Note: the PDK is modified. The flow below ran on IHP SG13G2 with a modified .lib file, in which the cells' delays, pin capacitances and power were randomly rescaled. The results are therefore not those of the original IHP SG13G2. The other PDK files (.lef, .gds, wire RC) are unchanged.

## src/rtl/mem_port_arbiter_pkg.sv

```systemverilog
`default_nettype none
// ============================================================================
// Module      : mem_port_arbiter_pkg
// Description : Shared encodings for the memory port arbiter: FSM state codes,
//               memory access width codes (funct3[1:0] encoding) and the codes
//               reported on owner_o.
// Revision    : 1.0 - initial release
// ============================================================================
package mem_port_arbiter_pkg;

    // Arbiter FSM state encoding
    localparam logic [1:0] ST_IDLE   = 2'd0;
    localparam logic [1:0] ST_ACCESS = 2'd1;
    localparam logic [1:0] ST_RESP   = 2'd2;

    // Access width codes
    localparam logic [1:0] MEM_BYTE  = 2'b00;
    localparam logic [1:0] MEM_HALF  = 2'b01;
    localparam logic [1:0] MEM_WORD  = 2'b10;

    // Port owner codes
    localparam logic       OWN_IF    = 1'b0;
    localparam logic       OWN_DM    = 1'b1;

endpackage
`default_nettype wire

```

## src/rtl/mem_arb_streak_ctr.sv

```systemverilog
`default_nettype none
// ============================================================================
// Module      : mem_arb_streak_ctr
// Description : Saturating count of consecutive data grants made while a
//               fetch was waiting, plus the compare against the limit.
// Ports       : clk        in  clock
//               rst        in  asynchronous active-high reset
//               i_inc      in  data grant issued while fetch is pending
//               i_clr      in  fetch grant issued
//               o_at_limit out count has reached LIMIT
// Revision    : 1.0 - initial release
// ============================================================================
module mem_arb_streak_ctr #(
    parameter int LIMIT = 4
) (
    input  logic clk,
    input  logic rst,
    input  logic i_inc,
    input  logic i_clr,
    output logic o_at_limit
);

    localparam int c_CNT_W = (LIMIT < 1) ? 1 : $clog2(LIMIT + 1);
    localparam logic [c_CNT_W-1:0] c_LIMIT = c_CNT_W'(LIMIT);

    logic [c_CNT_W-1:0] r_count;

    // Saturates at LIMIT so a long data burst cannot wrap back below it.
    always_ff @(posedge clk or posedge rst) begin
        if (rst) begin
            r_count <= '0;
        end else if (i_clr) begin
            r_count <= '0;
        end else if (i_inc && (r_count != c_LIMIT)) begin
            r_count <= r_count + 1'b1;
        end
    end

    assign o_at_limit = (r_count == c_LIMIT);

endmodule
`default_nettype wire

```

## src/rtl/mem_port_arbiter.sv

```systemverilog
`default_nettype none
// ============================================================================
// Module      : mem_port_arbiter
// Description : Shares one single-ported memory between instruction fetch (IF)
//               and data access (DM). Each access runs IDLE -> ACCESS -> RESP
//               over a req/ack handshake with variable memory latency. Data
//               has priority over fetch.
// Config      : MEM_ARB_STARVE_GUARD_EN - when defined, after STARVE_LIMIT
//               consecutive DM grants with IF waiting, IF wins the next
//               contested arbitration. Undefined: strict DM priority.
// Ports       : clk_i, rst_i            clock / async active-high reset
//               if_req_i, if_addr_i     fetch request (held until if_ack_o)
//               if_ack_o, if_rdata_o    fetch response pulse / fetched word
//               dm_req_i, dm_we_i, dm_width_i, dm_addr_i, dm_wdata_i
//                                       data request (held until dm_ack_o)
//               dm_ack_o, dm_rdata_o    data response pulse / raw load word
//               mem_req_o, mem_we_o, mem_width_o, mem_addr_o, mem_wdata_o
//                                       memory request (held until mem_ack_i)
//               mem_ack_i, mem_rdata_i  memory completion / read data
//               owner_o                 0 = IF, 1 = DM (valid while busy_o)
//               busy_o                  FSM not idle
// Revision    : 1.0 - initial release
// ============================================================================
module mem_port_arbiter
    import mem_port_arbiter_pkg::*;
#(
    parameter int ADDR_W       = 32,
    parameter int DATA_W       = 32,
    parameter int STARVE_LIMIT = 4
) (
    input  logic              clk_i,
    input  logic              rst_i,
    input  logic              if_req_i,
    input  logic [ADDR_W-1:0] if_addr_i,
    output logic              if_ack_o,
    output logic [DATA_W-1:0] if_rdata_o,
    input  logic              dm_req_i,
    input  logic              dm_we_i,
    input  logic [1:0]        dm_width_i,
    input  logic [ADDR_W-1:0] dm_addr_i,
    input  logic [DATA_W-1:0] dm_wdata_i,
    output logic              dm_ack_o,
    output logic [DATA_W-1:0] dm_rdata_o,
    output logic              mem_req_o,
    output logic              mem_we_o,
    output logic [1:0]        mem_width_o,
    output logic [ADDR_W-1:0] mem_addr_o,
    output logic [DATA_W-1:0] mem_wdata_o,
    input  logic              mem_ack_i,
    input  logic [DATA_W-1:0] mem_rdata_i,
    output logic              owner_o,
    output logic              busy_o
);

    logic [1:0]        r_state;
    logic [1:0]        w_next_state;
    logic              w_in_idle;
    logic              w_force_if;
    logic              w_grant_dm;
    logic              w_grant_if;
    logic              w_mem_done;

    logic              r_owner;
    logic              r_we;
    logic [1:0]        r_width;
    logic [ADDR_W-1:0] r_addr;
    logic [DATA_W-1:0] r_wdata;
    logic [DATA_W-1:0] r_if_rdata;
    logic [DATA_W-1:0] r_dm_rdata;

    // ------------------------------------------------------------------
    // Arbitration: only evaluated in IDLE; DM wins unless the starvation
    // guard forces the fetch through.
    // ------------------------------------------------------------------
    assign w_in_idle  = (r_state == ST_IDLE);
    assign w_grant_dm = w_in_idle && dm_req_i && !w_force_if;
    assign w_grant_if = w_in_idle && if_req_i && !w_grant_dm;
    // mem_ack_i outside ACCESS is a stray pulse and must not complete anything.
    assign w_mem_done = (r_state == ST_ACCESS) && mem_ack_i;

`ifdef MEM_ARB_STARVE_GUARD_EN
    logic w_at_limit;

    mem_arb_streak_ctr #(
        .LIMIT      (STARVE_LIMIT)
    ) u_streak_ctr (
        .clk        (clk_i),
        .rst        (rst_i),
        .i_inc      (w_grant_dm && if_req_i),
        .i_clr      (w_grant_if),
        .o_at_limit (w_at_limit)
    );

    assign w_force_if = w_at_limit && if_req_i && dm_req_i;
`else
    logic w_unused_cfg;
    assign w_unused_cfg = (STARVE_LIMIT != 0);
    assign w_force_if   = 1'b0;
`endif

    // ------------------------------------------------------------------
    // FSM: state register
    // ------------------------------------------------------------------
    always_ff @(posedge clk_i or posedge rst_i) begin
        if (rst_i) begin
            r_state <= ST_IDLE;
        end else begin
            r_state <= w_next_state;
        end
    end

    // ------------------------------------------------------------------
    // FSM: next-state logic
    // ------------------------------------------------------------------
    always_comb begin
        w_next_state = r_state;
        case (r_state)
            ST_IDLE: begin
                if (dm_req_i || if_req_i) begin
                    w_next_state = ST_ACCESS;
                end
            end
            ST_ACCESS: begin
                if (mem_ack_i) begin
                    w_next_state = ST_RESP;
                end
            end
            ST_RESP: begin
                w_next_state = ST_IDLE;
            end
            default: begin
                w_next_state = ST_IDLE;
            end
        endcase
    end

    // ------------------------------------------------------------------
    // FSM: outputs. Decoding from state means an asynchronous reset drops
    // mem_req_o and busy_o the instant rst_i rises.
    // ------------------------------------------------------------------
    always_comb begin
        mem_req_o = 1'b0;
        if_ack_o  = 1'b0;
        dm_ack_o  = 1'b0;
        busy_o    = (r_state != ST_IDLE);
        case (r_state)
            ST_ACCESS: begin
                mem_req_o = 1'b1;
            end
            ST_RESP: begin
                if_ack_o = (r_owner == OWN_IF);
                dm_ack_o = (r_owner == OWN_DM);
            end
            default: begin
            end
        endcase
    end

    // ------------------------------------------------------------------
    // Granted request fields and response data
    // ------------------------------------------------------------------
    always_ff @(posedge clk_i or posedge rst_i) begin
        if (rst_i) begin
            r_owner    <= OWN_IF;
            r_we       <= 1'b0;
            r_width    <= 2'b00;
            r_addr     <= '0;
            r_wdata    <= '0;
            r_if_rdata <= '0;
            r_dm_rdata <= '0;
        end else begin
            if (w_grant_dm) begin
                r_owner <= OWN_DM;
                r_we    <= dm_we_i;
                r_width <= dm_width_i;
                r_addr  <= dm_addr_i;
                r_wdata <= dm_wdata_i;
            end else if (w_grant_if) begin
                // Fetches are always word reads.
                r_owner <= OWN_IF;
                r_we    <= 1'b0;
                r_width <= MEM_WORD;
                r_addr  <= if_addr_i;
                r_wdata <= '0;
            end

            if (w_mem_done) begin
                if (r_owner == OWN_IF) begin
                    r_if_rdata <= mem_rdata_i;
                end else if (!r_we) begin
                    // Stores leave the last load word untouched.
                    r_dm_rdata <= mem_rdata_i;
                end
            end
        end
    end

    assign mem_we_o    = r_we;
    assign mem_width_o = r_width;
    assign mem_addr_o  = r_addr;
    assign mem_wdata_o = r_wdata;
    assign owner_o     = r_owner;
    assign if_rdata_o  = r_if_rdata;
    assign dm_rdata_o  = r_dm_rdata;

endmodule
`default_nettype wire

```

## config.mk

```make
export PLATFORM = ihp-sg13g2
export DESIGN_NAME = mem_port_arbiter
export DESIGN_NICKNAME = d
export VERILOG_FILES = /design/src/rtl/mem_port_arbiter_pkg.sv /design/src/rtl/mem_arb_streak_ctr.sv /design/src/rtl/mem_port_arbiter.sv
export SDC_FILE = /design/constraint.sdc
export NUM_CORES = 1
export LEC_CHECK = 0
export ABC_CLOCK_PERIOD_IN_PS = 3000
export BUFFER_PORTS_ARGS = -buffer_cell sg13g2_buf_2
export CAP_MARGIN = 20
export CELL_PAD_IN_SITES_DETAIL_PLACEMENT = 1
export CELL_PAD_IN_SITES_GLOBAL_PLACEMENT = 1
export CORE_MARGIN = 25
export CORE_UTILIZATION = 35
export DETAILED_ROUTE_END_ITERATION = 7
export GPL_TIMING_DRIVEN = 0
export LIB_FILES = /design/modified/sg13g2_stdcell_typ_1p20V_25C.lib
export PLACE_DENSITY = 0.82
export SLEW_MARGIN = 20
export SYNTH_ARGS = -nofsm -noshare
export SYNTH_HDL_FRONTEND = slang
export SYNTH_HIERARCHICAL = 1
export SYNTH_SLANG_ARGS = --single-unit
```

## constraint.sdc

```tcl
create_clock -name clk_i -period 3 [get_ports clk_i]
set_input_delay 0.3 -clock clk_i [delete_from_list [all_inputs] [get_ports clk_i]]
set_output_delay 0.3 -clock clk_i [all_outputs]
set_load 0.01 [all_outputs]
```

## ihp-sg13g2_excerpts/config.mk

```make
# Some lines of ihp-sg13g2/config.mk
# The design's config.mk overrides what is set with ?=.
export DONT_USE_CELLS += \
sg13g2_lgcp_1 \
sg13g2_sighold \
sg13g2_slgcp_1 \
sg13g2_dfrbp_2
export MIN_ROUTING_LAYER    ?= Metal2
export MAX_ROUTING_LAYER    ?= Metal5
```

## ihp-sg13g2_excerpts/tech.lef

```lef
# Some lines of ihp-sg13g2/lef/sg13g2_tech.lef
LAYER Metal1
  TYPE ROUTING ;
  DIRECTION HORIZONTAL ;
  PITCH 0.42 ;
  WIDTH 0.16 ;
END Metal1
LAYER Metal2
  TYPE ROUTING ;
  DIRECTION VERTICAL ;
  PITCH 0.48 ;
  WIDTH 0.20 ;
END Metal2
LAYER Metal3
  TYPE ROUTING ;
  DIRECTION HORIZONTAL ;
  PITCH 0.42 ;
  WIDTH 0.20 ;
END Metal3
LAYER Metal4
  TYPE ROUTING ;
  DIRECTION VERTICAL ;
  PITCH 0.48 ;
  WIDTH 0.20 ;
END Metal4
LAYER Metal5
  TYPE ROUTING ;
  DIRECTION HORIZONTAL ;
  PITCH 0.42 ;
  WIDTH 0.20 ;
END Metal5
# Some lines of ihp-sg13g2/lef/sg13g2_stdcell.lef
SITE CoreSite
  CLASS CORE ;
  SIZE 0.48 BY 3.78 ;
END CoreSite
```

## ihp-sg13g2_excerpts/setRC.tcl

```tcl
# Some lines of ihp-sg13g2/setRC.tcl
# kohm/um and pF/um, for estimates until the routed wires are extracted.
set_layer_rc -layer Metal2 -resistance 2.53519E-03 -capacitance 1.69121E-04
set_layer_rc -layer Metal3 -resistance 1.54329E-03 -capacitance 1.82832E-04
set_layer_rc -layer Metal4 -resistance 6.31424E-04 -capacitance 1.66454E-04
set_layer_rc -layer Metal5 -resistance 6.84051E-04 -capacitance 8.57431E-05
set_wire_rc -signal -resistance 2.07259E-03 -capacitance 1.73072E-04
set_wire_rc -clock -resistance 2.48603E-03 -capacitance 1.44812E-04
```

## ihp-sg13g2_excerpts/modified/cells.lib

```liberty
/* modified .lib (not the original values) */
/* Excerpt of the modified library that the flow read. Cells: for some kinds of gate, the type with
   the most instances after synthesis. Some cells of the worst setup path after synthesis are
   included. Some of that path's arcs have their delay table, with only the index points near the
   path's slews and loads. Where several tables fit an arc's edges, the slowest sets its delay;
   tables that set no delay on this path are left out. Further tables are examples, with their first
   few index points only. Everything else is left out. */
/* /design/modified/sg13g2_stdcell_typ_1p20V_25C.lib (modified) */
library (sg13g2_stdcell_typ_1p20V_25C) {
  delay_model : table_lookup;
  capacitive_load_unit (1,pf);
  leakage_power_unit : "1pW";
  time_unit : "1ns";
  voltage_unit : "1V";
  input_threshold_pct_fall : 50;
  input_threshold_pct_rise : 50;
  nom_voltage : 1.2;
  output_threshold_pct_fall : 50;
  output_threshold_pct_rise : 50;
  slew_lower_threshold_pct_fall : 20;
  slew_lower_threshold_pct_rise : 20;
  slew_upper_threshold_pct_fall : 80;
  slew_upper_threshold_pct_rise : 80;
  power_lut_template (POWER_7x7ds1) {
    variable_1 : input_transition_time;
    variable_2 : total_output_net_capacitance;
  }
  lu_table_template (TIMING_DELAY_7x7ds1) {
    variable_1 : input_net_transition;
    variable_2 : total_output_net_capacitance;
  }
  power_lut_template (passive_POWER_7x1ds1) {
    variable_1 : input_transition_time;
  }
  cell (sg13g2_a221oi_1) {
    area : 14.5152;
    cell_leakage_power : 148.385;
    pin (Y) {
      direction : "output";
      function : "!((A1*A2)+(B1*B2)+C1)";
      timing () {
        related_pin : "A1";
        timing_sense : negative_unate;
        timing_type : combinational;
        cell_rise (TIMING_DELAY_7x7ds1) {
          index_1 ("0.0186, 0.0966, 0.174");
          index_2 ("0.001, 0.0234");
          values ( \
            "0.0523271, 0.150601", \
            "0.0662171, 0.165522", \
            "0.0758574, 0.176769" \
          );
        }
      }
    }
    pin (A1) {
      direction : "input";
      capacitance : 0.00317421;
    }
    pin (A2) {
      direction : "input";
      capacitance : 0.00321264;
    }
    pin (B1) {
      direction : "input";
      capacitance : 0.00312925;
    }
    pin (B2) {
      direction : "input";
      capacitance : 0.00323203;
    }
    pin (C1) {
      direction : "input";
      capacitance : 0.00305581;
    }
  }
  cell (sg13g2_and2_1) {
    area : 9.072;
    cell_leakage_power : 144.491;
    pin (X) {
      direction : "output";
      function : "(A*B)";
      timing () {
        related_pin : "A";
        timing_sense : positive_unate;
        timing_type : combinational;
        cell_rise (TIMING_DELAY_7x7ds1) {
          index_1 ("0.0186, 0.0966, 0.174");
          index_2 ("0.001, 0.0234, 0.039");
          values ( \
            "0.0384525, 0.0783476, 0.103695", \
            "0.0571226, 0.0975821, 0.122886", \
            "0.0693744, 0.110313, 0.135748" \
          );
        }
      }
    }
    pin (A) {
      direction : "input";
      capacitance : 0.00277139;
    }
    pin (B) {
      direction : "input";
      capacitance : 0.00276437;
    }
  }
  cell (sg13g2_buf_16) {
    area : 45.36;
    pin (X) {
      direction : "output";
      function : "A";
      timing () {
        related_pin : "A";
        timing_sense : positive_unate;
        timing_type : combinational;
        cell_rise (TIMING_DELAY_7x7ds1) {
          index_1 ("0.0186, 0.0966");
          index_2 ("0.001, 0.3744");
          values ( \
            "0.0453354, 0.105253", \
            "0.0758241, 0.136709" \
          );
        }
      }
    }
    pin (A) {
      direction : "input";
      capacitance : 0.0161974;
    }
  }
  cell (sg13g2_buf_2) {
    area : 9.072;
    cell_leakage_power : 275.948;
    pin (X) {
      direction : "output";
      function : "A";
    }
    pin (A) {
      direction : "input";
      capacitance : 0.0024883;
    }
  }
  cell (sg13g2_buf_8) {
    area : 23.5872;
    pin (X) {
      direction : "output";
      function : "A";
      timing () {
        related_pin : "A";
        timing_sense : positive_unate;
        timing_type : combinational;
        cell_rise (TIMING_DELAY_7x7ds1) {
          index_1 ("0.0186, 0.0966");
          index_2 ("0.001, 0.1872, 0.312");
          values ( \
            "0.045255, 0.104256, 0.139788", \
            "0.0758796, 0.135833, 0.171245" \
          );
        }
      }
    }
    pin (A) {
      direction : "input";
      capacitance : 0.00813749;
    }
  }
  cell (sg13g2_dfrbpq_1) {
    area : 48.9888;
    cell_leakage_power : 709.617;
    pin (Q) {
      direction : "output";
      function : "IQ";
      timing () {
        related_pin : "CLK";
        timing_sense : non_unate;
        timing_type : rising_edge;
        cell_rise (TIMING_DELAY_7x7ds1) {
          index_1 ("0.0186, 0.0966, 0.174");
          index_2 ("0.001, 0.0234");
          values ( \
            "0.0922241, 0.130718", \
            "0.114391, 0.153224", \
            "0.129536, 0.168297" \
          );
        }
      }
    }
    pin (CLK) {
      direction : "input";
      capacitance : 0.00354519;
      internal_power () {
        rise_power (passive_POWER_7x1ds1) {
          index_1 ("0.0186, 0.0966, 0.174");
          values ( \
            "0.010384, 0.0100209, 0.0100457" \
          );
        }
      }
    }
    pin (D) {
      direction : "input";
      capacitance : 0.00181711;
    }
    pin (RESET_B) {
      direction : "input";
      capacitance : 0.00651092;
    }
    ff (IQ,IQN) {
      clear : "RESET_B'";
      clocked_on : "CLK";
      next_state : "D";
    }
  }
  cell (sg13g2_inv_1) {
    area : 5.4432;
    cell_leakage_power : 98.915;
    pin (Y) {
      direction : "output";
      function : "!(A)";
      timing () {
        related_pin : "A";
        timing_sense : negative_unate;
        timing_type : combinational;
        cell_rise (TIMING_DELAY_7x7ds1) {
          index_1 ("0.0186, 0.0966");
          index_2 ("0.001, 0.0234, 0.039");
          values ( \
            "0.0191252, 0.0789541, 0.119167", \
            "0.0370451, 0.118462, 0.160278" \
          );
        }
      }
    }
    pin (A) {
      direction : "input";
      capacitance : 0.00352696;
    }
  }
  cell (sg13g2_mux2_2) {
    area : 19.9584;
    cell_leakage_power : 383.522;
    pin (X) {
      direction : "output";
      function : "(!S*A0)+(S*A1)";
      timing () {
        related_pin : "S";
        timing_sense : negative_unate;
        timing_type : combinational;
        when : "(A0 * !A1)";
        cell_fall (TIMING_DELAY_7x7ds1) {
          index_1 ("0.0186, 0.0966");
          index_2 ("0.001, 0.0468");
          values ( \
            "0.107173, 0.159831", \
            "0.129522, 0.182349" \
          );
        }
      }
      internal_power () {
        related_pin : "S";
        rise_power (POWER_7x7ds1) {
          index_1 ("0.0186, 0.0966, 0.174");
          index_2 ("0.001, 0.0468");
          values ( \
            "0.0069295, 0.00734578", \
            "0.00691189, 0.00729875", \
            "0.00694359, 0.00721229" \
          );
        }
      }
    }
    pin (A0) {
      direction : "input";
      capacitance : 0.00288296;
    }
    pin (A1) {
      direction : "input";
      capacitance : 0.00299028;
    }
    pin (S) {
      direction : "input";
      capacitance : 0.00524387;
    }
  }
  cell (sg13g2_nand3_1) {
    area : 9.072;
    cell_leakage_power : 106.365;
    pin (Y) {
      direction : "output";
      function : "!(A*B*C)";
    }
    pin (A) {
      direction : "input";
      capacitance : 0.00334053;
    }
    pin (B) {
      direction : "input";
      capacitance : 0.00349101;
    }
    pin (C) {
      direction : "input";
      capacitance : 0.00345584;
    }
  }
  cell (sg13g2_nand3b_1) {
    area : 12.7008;
    pin (Y) {
      direction : "output";
      function : "!(!A_N*B*C)";
      timing () {
        related_pin : "B";
        timing_sense : negative_unate;
        timing_type : combinational;
        cell_fall (TIMING_DELAY_7x7ds1) {
          index_1 ("0.0186, 0.0966");
          index_2 ("0.001, 0.0234, 0.039");
          values ( \
            "0.0348635, 0.1193, 0.177162", \
            "0.0502373, 0.140082, 0.198231" \
          );
        }
      }
    }
    pin (A_N) {
      direction : "input";
      capacitance : 0.00257817;
    }
    pin (B) {
      direction : "input";
      capacitance : 0.00344878;
    }
    pin (C) {
      direction : "input";
      capacitance : 0.00346821;
    }
  }
  cell (sg13g2_nor2_1) {
    area : 7.2576;
    cell_leakage_power : 121.898;
    pin (Y) {
      direction : "output";
      function : "!(A+B)";
      timing () {
        related_pin : "B";
        timing_sense : negative_unate;
        timing_type : combinational;
        cell_rise (TIMING_DELAY_7x7ds1) {
          index_1 ("0.0186, 0.0966");
          index_2 ("0.001, 0.0234");
          values ( \
            "0.0191396, 0.0906574", \
            "0.0314919, 0.109722" \
          );
        }
      }
    }
    pin (A) {
      direction : "input";
      capacitance : 0.00337515;
    }
    pin (B) {
      direction : "input";
      capacitance : 0.00324016;
    }
  }
  cell (sg13g2_o21ai_1) {
    area : 9.072;
    cell_leakage_power : 105.111;
    pin (Y) {
      direction : "output";
      function : "!((A1+A2)*B1)";
      timing () {
        related_pin : "A1";
        timing_sense : negative_unate;
        timing_type : combinational;
        cell_rise (TIMING_DELAY_7x7ds1) {
          index_1 ("0.0186, 0.0966");
          index_2 ("0.001, 0.0234, 0.039");
          values ( \
            "0.0574837, 0.192319, 0.284646", \
            "0.0819995, 0.220188, 0.312758" \
          );
        }
      }
      internal_power () {
        related_pin : "B1";
        rise_power (POWER_7x7ds1) {
          index_1 ("0.0186, 0.0966");
          index_2 ("0.001, 0.0234, 0.039");
          values ( \
            "0.00100116, 0.00130476, 0.00130026", \
            "0.000910496, 0.00116523, 0.00118827" \
          );
        }
      }
    }
    pin (A1) {
      direction : "input";
      capacitance : 0.00333783;
    }
    pin (A2) {
      direction : "input";
      capacitance : 0.00330719;
    }
    pin (B1) {
      direction : "input";
      capacitance : 0.00317753;
    }
  }
  cell (sg13g2_or2_1) {
    area : 9.072;
    cell_leakage_power : 155.108;
    pin (X) {
      direction : "output";
      function : "(A+B)";
      timing () {
        related_pin : "A";
        timing_sense : positive_unate;
        timing_type : combinational;
        cell_rise (TIMING_DELAY_7x7ds1) {
          index_1 ("0.0186, 0.0966");
          index_2 ("0.001, 0.0234, 0.039");
          values ( \
            "0.0501664, 0.108883, 0.147539", \
            "0.0832421, 0.142425, 0.181127" \
          );
        }
      }
    }
    pin (A) {
      direction : "input";
      capacitance : 0.00323406;
    }
    pin (B) {
      direction : "input";
      capacitance : 0.00300923;
    }
  }
}
```

Results with the modified .lib:
# Word level (Yosys, flattened, before mapping)
# Cells that the tools add are included.
# Widths: inputs -> output; s select.
[op_classes]
muxes = 15
bitwise = 2
n_eq_ne = 4
n_reduce_logical = 12
[op_table]
columns = ["op", "n"]
rows = [
  ["$mux 32", 4],
  ["$mux 2", 4],
  ["$mux 1", 6],
  ["$logic_and 1x1->1", 4],
  ["$pmux 2 s2", 1],
  ["$reduce_and 2->1", 2],
  ["$reduce_bool 2->1", 2],
  ["$reduce_and 3->1", 1],
  ["$eq 2x1->1 const B", 1],
  ["$eq 2x2->1 const B", 1],
  ["$logic_not 2->1", 1],
  ["$ne 2x1->1 const B", 1],
  ["$ne 2x2->1 const B", 1],
  ["$not 1->1", 2],
  ["$logic_not 1->1", 1],
  ["$logic_or 1x1->1", 1],
]
[totals]
in_bits = 136
register_bits = 134

# Longest topological paths before layout
[depth]
depth_word = 6
depth_mapped = 7
depth_no_buf = 4

# Worst setup path after synthesis
# Ideal clock, no wire load.
[synth_path]
kind = "input to register"
from = "input mem_ack_i"
to = "register r_if_rdata[10] (netlist: if_rdata_o[10])"
cell_stages = 5
arrival_time_ns = 0.675
path_slack_ns = 2.255
cell_sequence = "nand3b_1 nor2_1 buf_8 buf_16 mux2_2"
[synth_between]
elab_chain_cells = 2
[synth_rtl]
columns = ["item", "line_no", "rtl"]
rows = [
  ["start, declared", "mem_port_arbiter.sv:49", "input logic mem_ack_i,"],
  ["$logic_and 1x1->1", "mem_port_arbiter.sv:79", "assign w_mem_done = (r_state == ST_ACCESS) && mem_ack_i;"],
  ["$reduce_and 2->1 (no line)", "n/a", ""],
  ["end signal, assigned", "mem_port_arbiter.sv:189", "r_if_rdata <= mem_rdata_i;"],
  ["end, declared", "mem_port_arbiter.sv:68", "logic [DATA_W-1:0] r_if_rdata;"],
]
# No other way between the ends.
# A chain may end at the register's enable or synchronous reset.

# Cells and area after synthesis, for the excerpt's cell types
[synth_cell_usage]
columns = ["cell", "n", "total_area_um2"]
rows = [
  ["dfrbpq_1", 134, 6564.5],
  ["inv_1", 72, 391.9],
  ["o21ai_1", 67, 607.8],
  ["nand3_1", 34, 308.4],
  ["mux2_2", 32, 638.7],
  ["nor2_1", 27, 196.0],
  ["or2_1", 26, 235.9],
  ["a221oi_1", 25, 362.9],
  ["buf_2", 15, 136.1],
  ["buf_8", 10, 235.9],
  ["buf_16", 6, 272.2],
  ["and2_1", 2, 18.1],
  ["nand3b_1", 1, 12.7],
  ["other types (14)", 90, 1159.1],
  ["all cells", 541, 11140.1],
]

# Slew, load and delay along the worst setup path after synthesis
# Ideal clock, no wire load.
[synth_launch]
kind = "input to register"
port_arrival_ns = 0.3000
[synth_path_arcs]
columns = ["cell", "pins", "edge_in_out", "input_transition_ns", "fanout", "load_pF", "arc_delay_ns"]
rows = [
  ["nand3b_1", "B->Y", "rise->fall", 0.0000, 3, 0.0126, 0.0743],
  ["nor2_1", "B->Y", "fall->rise", 0.0805, 1, 0.0083, 0.0539],
  ["buf_8", "A->X", "rise->rise", 0.0515, 5, 0.0600, 0.0770],
  ["buf_16", "A->X", "rise->rise", 0.0357, 10, 0.0529, 0.0604],
  ["mux2_2", "S->X", "rise->fall", 0.0225, 1, 0.0018, 0.1092],
]
[synth_path_end]
arrival_time_ns = 0.6748
required_ns = 2.9298
path_slack_ns = 2.2550

Results with the modified .lib:
==> impl_metrics.json <==
{
  "n_tap_cell": 0,
  "globalplace.congestion": 0.620,
  "run_status": "complete, but fails checks",
  "max_clock_freq_ghz": 0.821,
  "place_inst": 868,
  "cts_resized": 0,
  "die_area_um2": 52200,
  "mappedNetlistNets": 677,
  "violations": "fanout limit",
  "period_needed_ps": 1220,
  "placeable_core_region_um2": 30900,
  "synth_area_um2": 11100,
  "clock_tree.root_cell": "sg13g2_buf_8",
  "worst-setup-path-type": "input pin to asynchronous set/reset pin",
  "power.static_leakage_nw": 910,
  "ys_dominant_reg_cell": "sg13g2_dfrbpq_1",
  "cell_type_contributing_the_most_total_cell_area_after_synthesis": "sg13g2_dfrbpq_1",
  "setup_repair_after_global_routing_missed_its_margin": "false",
  "post-route-drc-count": 0,
  "antenna_violating_nets_post_route": 0,
  "routed_wire_length_per_instance_um": 40.0,
  "topRoutingLayerUsed": "Metal5",
  "num_antenna_cells": 0,
  "yosysUniqueCellTypes": 27,
  "antenna_violations_before_repair": 0,
  "total_routing_resource_utilization_after_global_routing_pct": 9.29,
  "tightestPinTransition_ps": 258,
  "cts-buffers-inserted": 49,
  "drt_first_iter_violations": 331,
  "worst_setup_path_start_kind": "input pin",
  "chipWidth_um": 228,
  "yosys-top-cells-area": "sg13g2_dfrbpq_1, sg13g2_mux2_2, sg13g2_o21ai_1",
  "tns_ps": 0,
  "most_frequent_standard_cell_in_the_layout_excluding_fill_and_tap_cells": "sg13g2_buf_2",
  "max_slew_margin_pct": 89.7,
  "critical_path_top_delay_cell": "sg13g2_buf_1",
  "drv_slew": 0,
  "timing_hold_violations_final": 0,
  "area.sequential_um2": 6560,
  "post_route_non_filler_standard_cell_count": 923,
  "mostFrequentLayoutCells": "sg13g2_buf_2, sg13g2_dfrbpq_1, sg13g2_inv_1",
  "yosysWarnings": 3,
  "clock_latency_ps": 290,
  "dr.pass1.iters": 4,
  "multi_input_comb_area_um2": 3440,
  "syn_avg_cell_area_um2": 20.6,
  "timing.critical_path.fanout_max": 8,
  "grt_first_pass_wirelength_um": 52100,
  "hold_path_class": "input pin to register",
  "detailroute.via_count": 5530,
  "number_of_global_route_vias_before_repair": 5942,
  "timing.final.setup_violations": 0,
  "detailedPlace.worstSlack_ps": 1480,
  "clkSinkCount": 134,
  "die_height_um": 228,
  "post-route-period-util_pct": 40.6,
  "flip_flop_and_latch_count_after_synthesis": 134,
  "fillers": 2036,
  "netlist_instances": 541,
  "rows": 46,
  "timing.critical_path.to_type": "asynchronous set/reset pin",
  "overall_overflow_remaining_after_global_route": 0,
  "path_common_cell": "sg13g2_buf_1",
  "floorplan.initialDensity_pct": 36.1,
  "critical_path.max_stage_delay_ps": 250,
  "fraction_of_layout_cells_with_a_size_suffix_above_1_pct": 42.9,
  "power-per-cell-area_nw_per_um2": 490,
  "path_cells": "buf_2, inv_1, buf_1, buf_1, buf_1, buf_1",
  "holdBufCountCts": 0,
  "grt_start_max_net_pins": 17,
  "worst-endpoint-required_ps": 3160,
  "dp_hpwl_um": 28300,
  "post_cts_setup_repair_buffer_count": 0,
  "sum_of_routed_wire_length_over_all_layers_um": 36900,
  "finish.net_count": 1055,
  "p_r_area_growth_vs_syn_pct": 40.0,
  "cts_tree": "done",
  "fanout_violations": 1,
  "clock_skew_ps": 15.4,
  "wl_metal4_um": 780,
  "htree_levels": 5,
  "post_drt_via_cell_ratio": 5.99,
  "layout_setup_ws_ps": 1780,
  "metal3WireLength_um": 16200,
  "yosysSeqAreaShare_pct": 58.9,
  "num_io_pins": 272,
  "ir_worst_vdd_mv": 4.18,
  "port_buffers": 269,
  "cts.clk_slew.worst_paths_ps": 20,
  "cap_viol_max_count": 0,
  "yosys.area.top_type_share_pct": 58.9,
  "drt-metal2-wl_um": 20000,
  "ctsLongestPathBuffers": 3,
  "worstPathArrival_ps": 1380
}
==> path summary, 6_finish.rpt <==
check	start	slack (ps)	end	cells past startpoint
max	rst_i	1780	mem_wdata_o[27]	6
min	dm_wdata_i[29]	130	mem_wdata_o[29]	3
max reg2reg	r_state[0]	1920	mem_addr_o[8]	10
min reg2reg	mem_width_o[1]	170	mem_width_o[1]	2
max in group clk_i	r_state[0]	1820	busy_o	6
min in group asynchronous	rst_i	390	owner_o	3
==> metrics by stage <==
| step | hold slack [ps] | utilization [%] | power, mW | area [um2] |
|---|---|---|---|---|
| 2_1_floorplan | 172 | - | 4.74 | 11100 |
| 3_3_place_gp | 164 | 44.0 | 5.69 | 13600 |
| 3_5_place_dp | 170 | 45.3 | 5.82 | 14000 |
| 4_1_cts | 111 | 50.5 | 7.69 | 15600 |
| 5_1_grt | 75.9 | 50.5 | 8.02 | 15600 |
| 6_report | 132 | 50.5 | 7.63 | 15600 |
==> critical path: cells and delay by family <==
| kind | cells | cell delay (ps) |
|---|---|---|
| buffers and inverters | 6 | 1080 |
==> cells by family (layout without fill, tap and decap cells) <==
logic type	Yosys count	in the layout	synth area share [%]
buffers and inverters	112	494	10.2
DFF	134	134	58.9
and+or+nand+nor	129	129	10.2
AOI/OAI and AO/OA	102	102	9.70
muxes	64	64	10.9
==> cell type report <==
class	count	area share, %
timing repair buffer	327	18.3
buffer	38	4.60
clock buffer	55	10.2
sequential	134	42.1
multi-input combinational	295	22.1
inverter	74	2.70
==> sequential cells by signal, summed over array words and instances, names as in the netlist <==
| register | flops |
|---|---|
| mem_we_o | 1 |
| dm_rdata_o | 32 |
| mem_addr_o | 32 |
| r_state | 2 |
| owner_o | 1 |
| if_rdata_o | 32 |
| mem_width_o | 2 |
| mem_wdata_o | 32 |
==> metal layers <==
layer	vias up	global-route usage, %
Metal3	120	14.4
Metal1	2707	-
Metal4	4	0.0761
Metal2	2699	23.7
Metal5	-	0
==> cells in the mapped netlist (2+ instances only) <==
cell and instances:
sg13g2_dfrbpq_1 134, sg13g2_inv_1 72, sg13g2_o21ai_1 67, sg13g2_nand3_1 34, sg13g2_nand2b_1 33, sg13g2_mux2_1 32, sg13g2_mux2_2 32, sg13g2_nor2_1 27
sg13g2_or2_1 26, sg13g2_a221oi_1 25, sg13g2_buf_2 15, sg13g2_buf_8 10, sg13g2_a22oi_1 8, sg13g2_buf_16 6, sg13g2_buf_1 4, sg13g2_buf_4 3
sg13g2_and2_1 2, sg13g2_nor2b_1 2
==> power by group <==
group	total [mW]	internal [mW]	switching, mW
Combinational	2.08	0.778	1.30
Clock	1.79	1.07	0.714
Sequential	3.77	3.42	0.350
Total	7.63	5.26	2.37
Note: power is estimated with default switching activity, not from simulation.
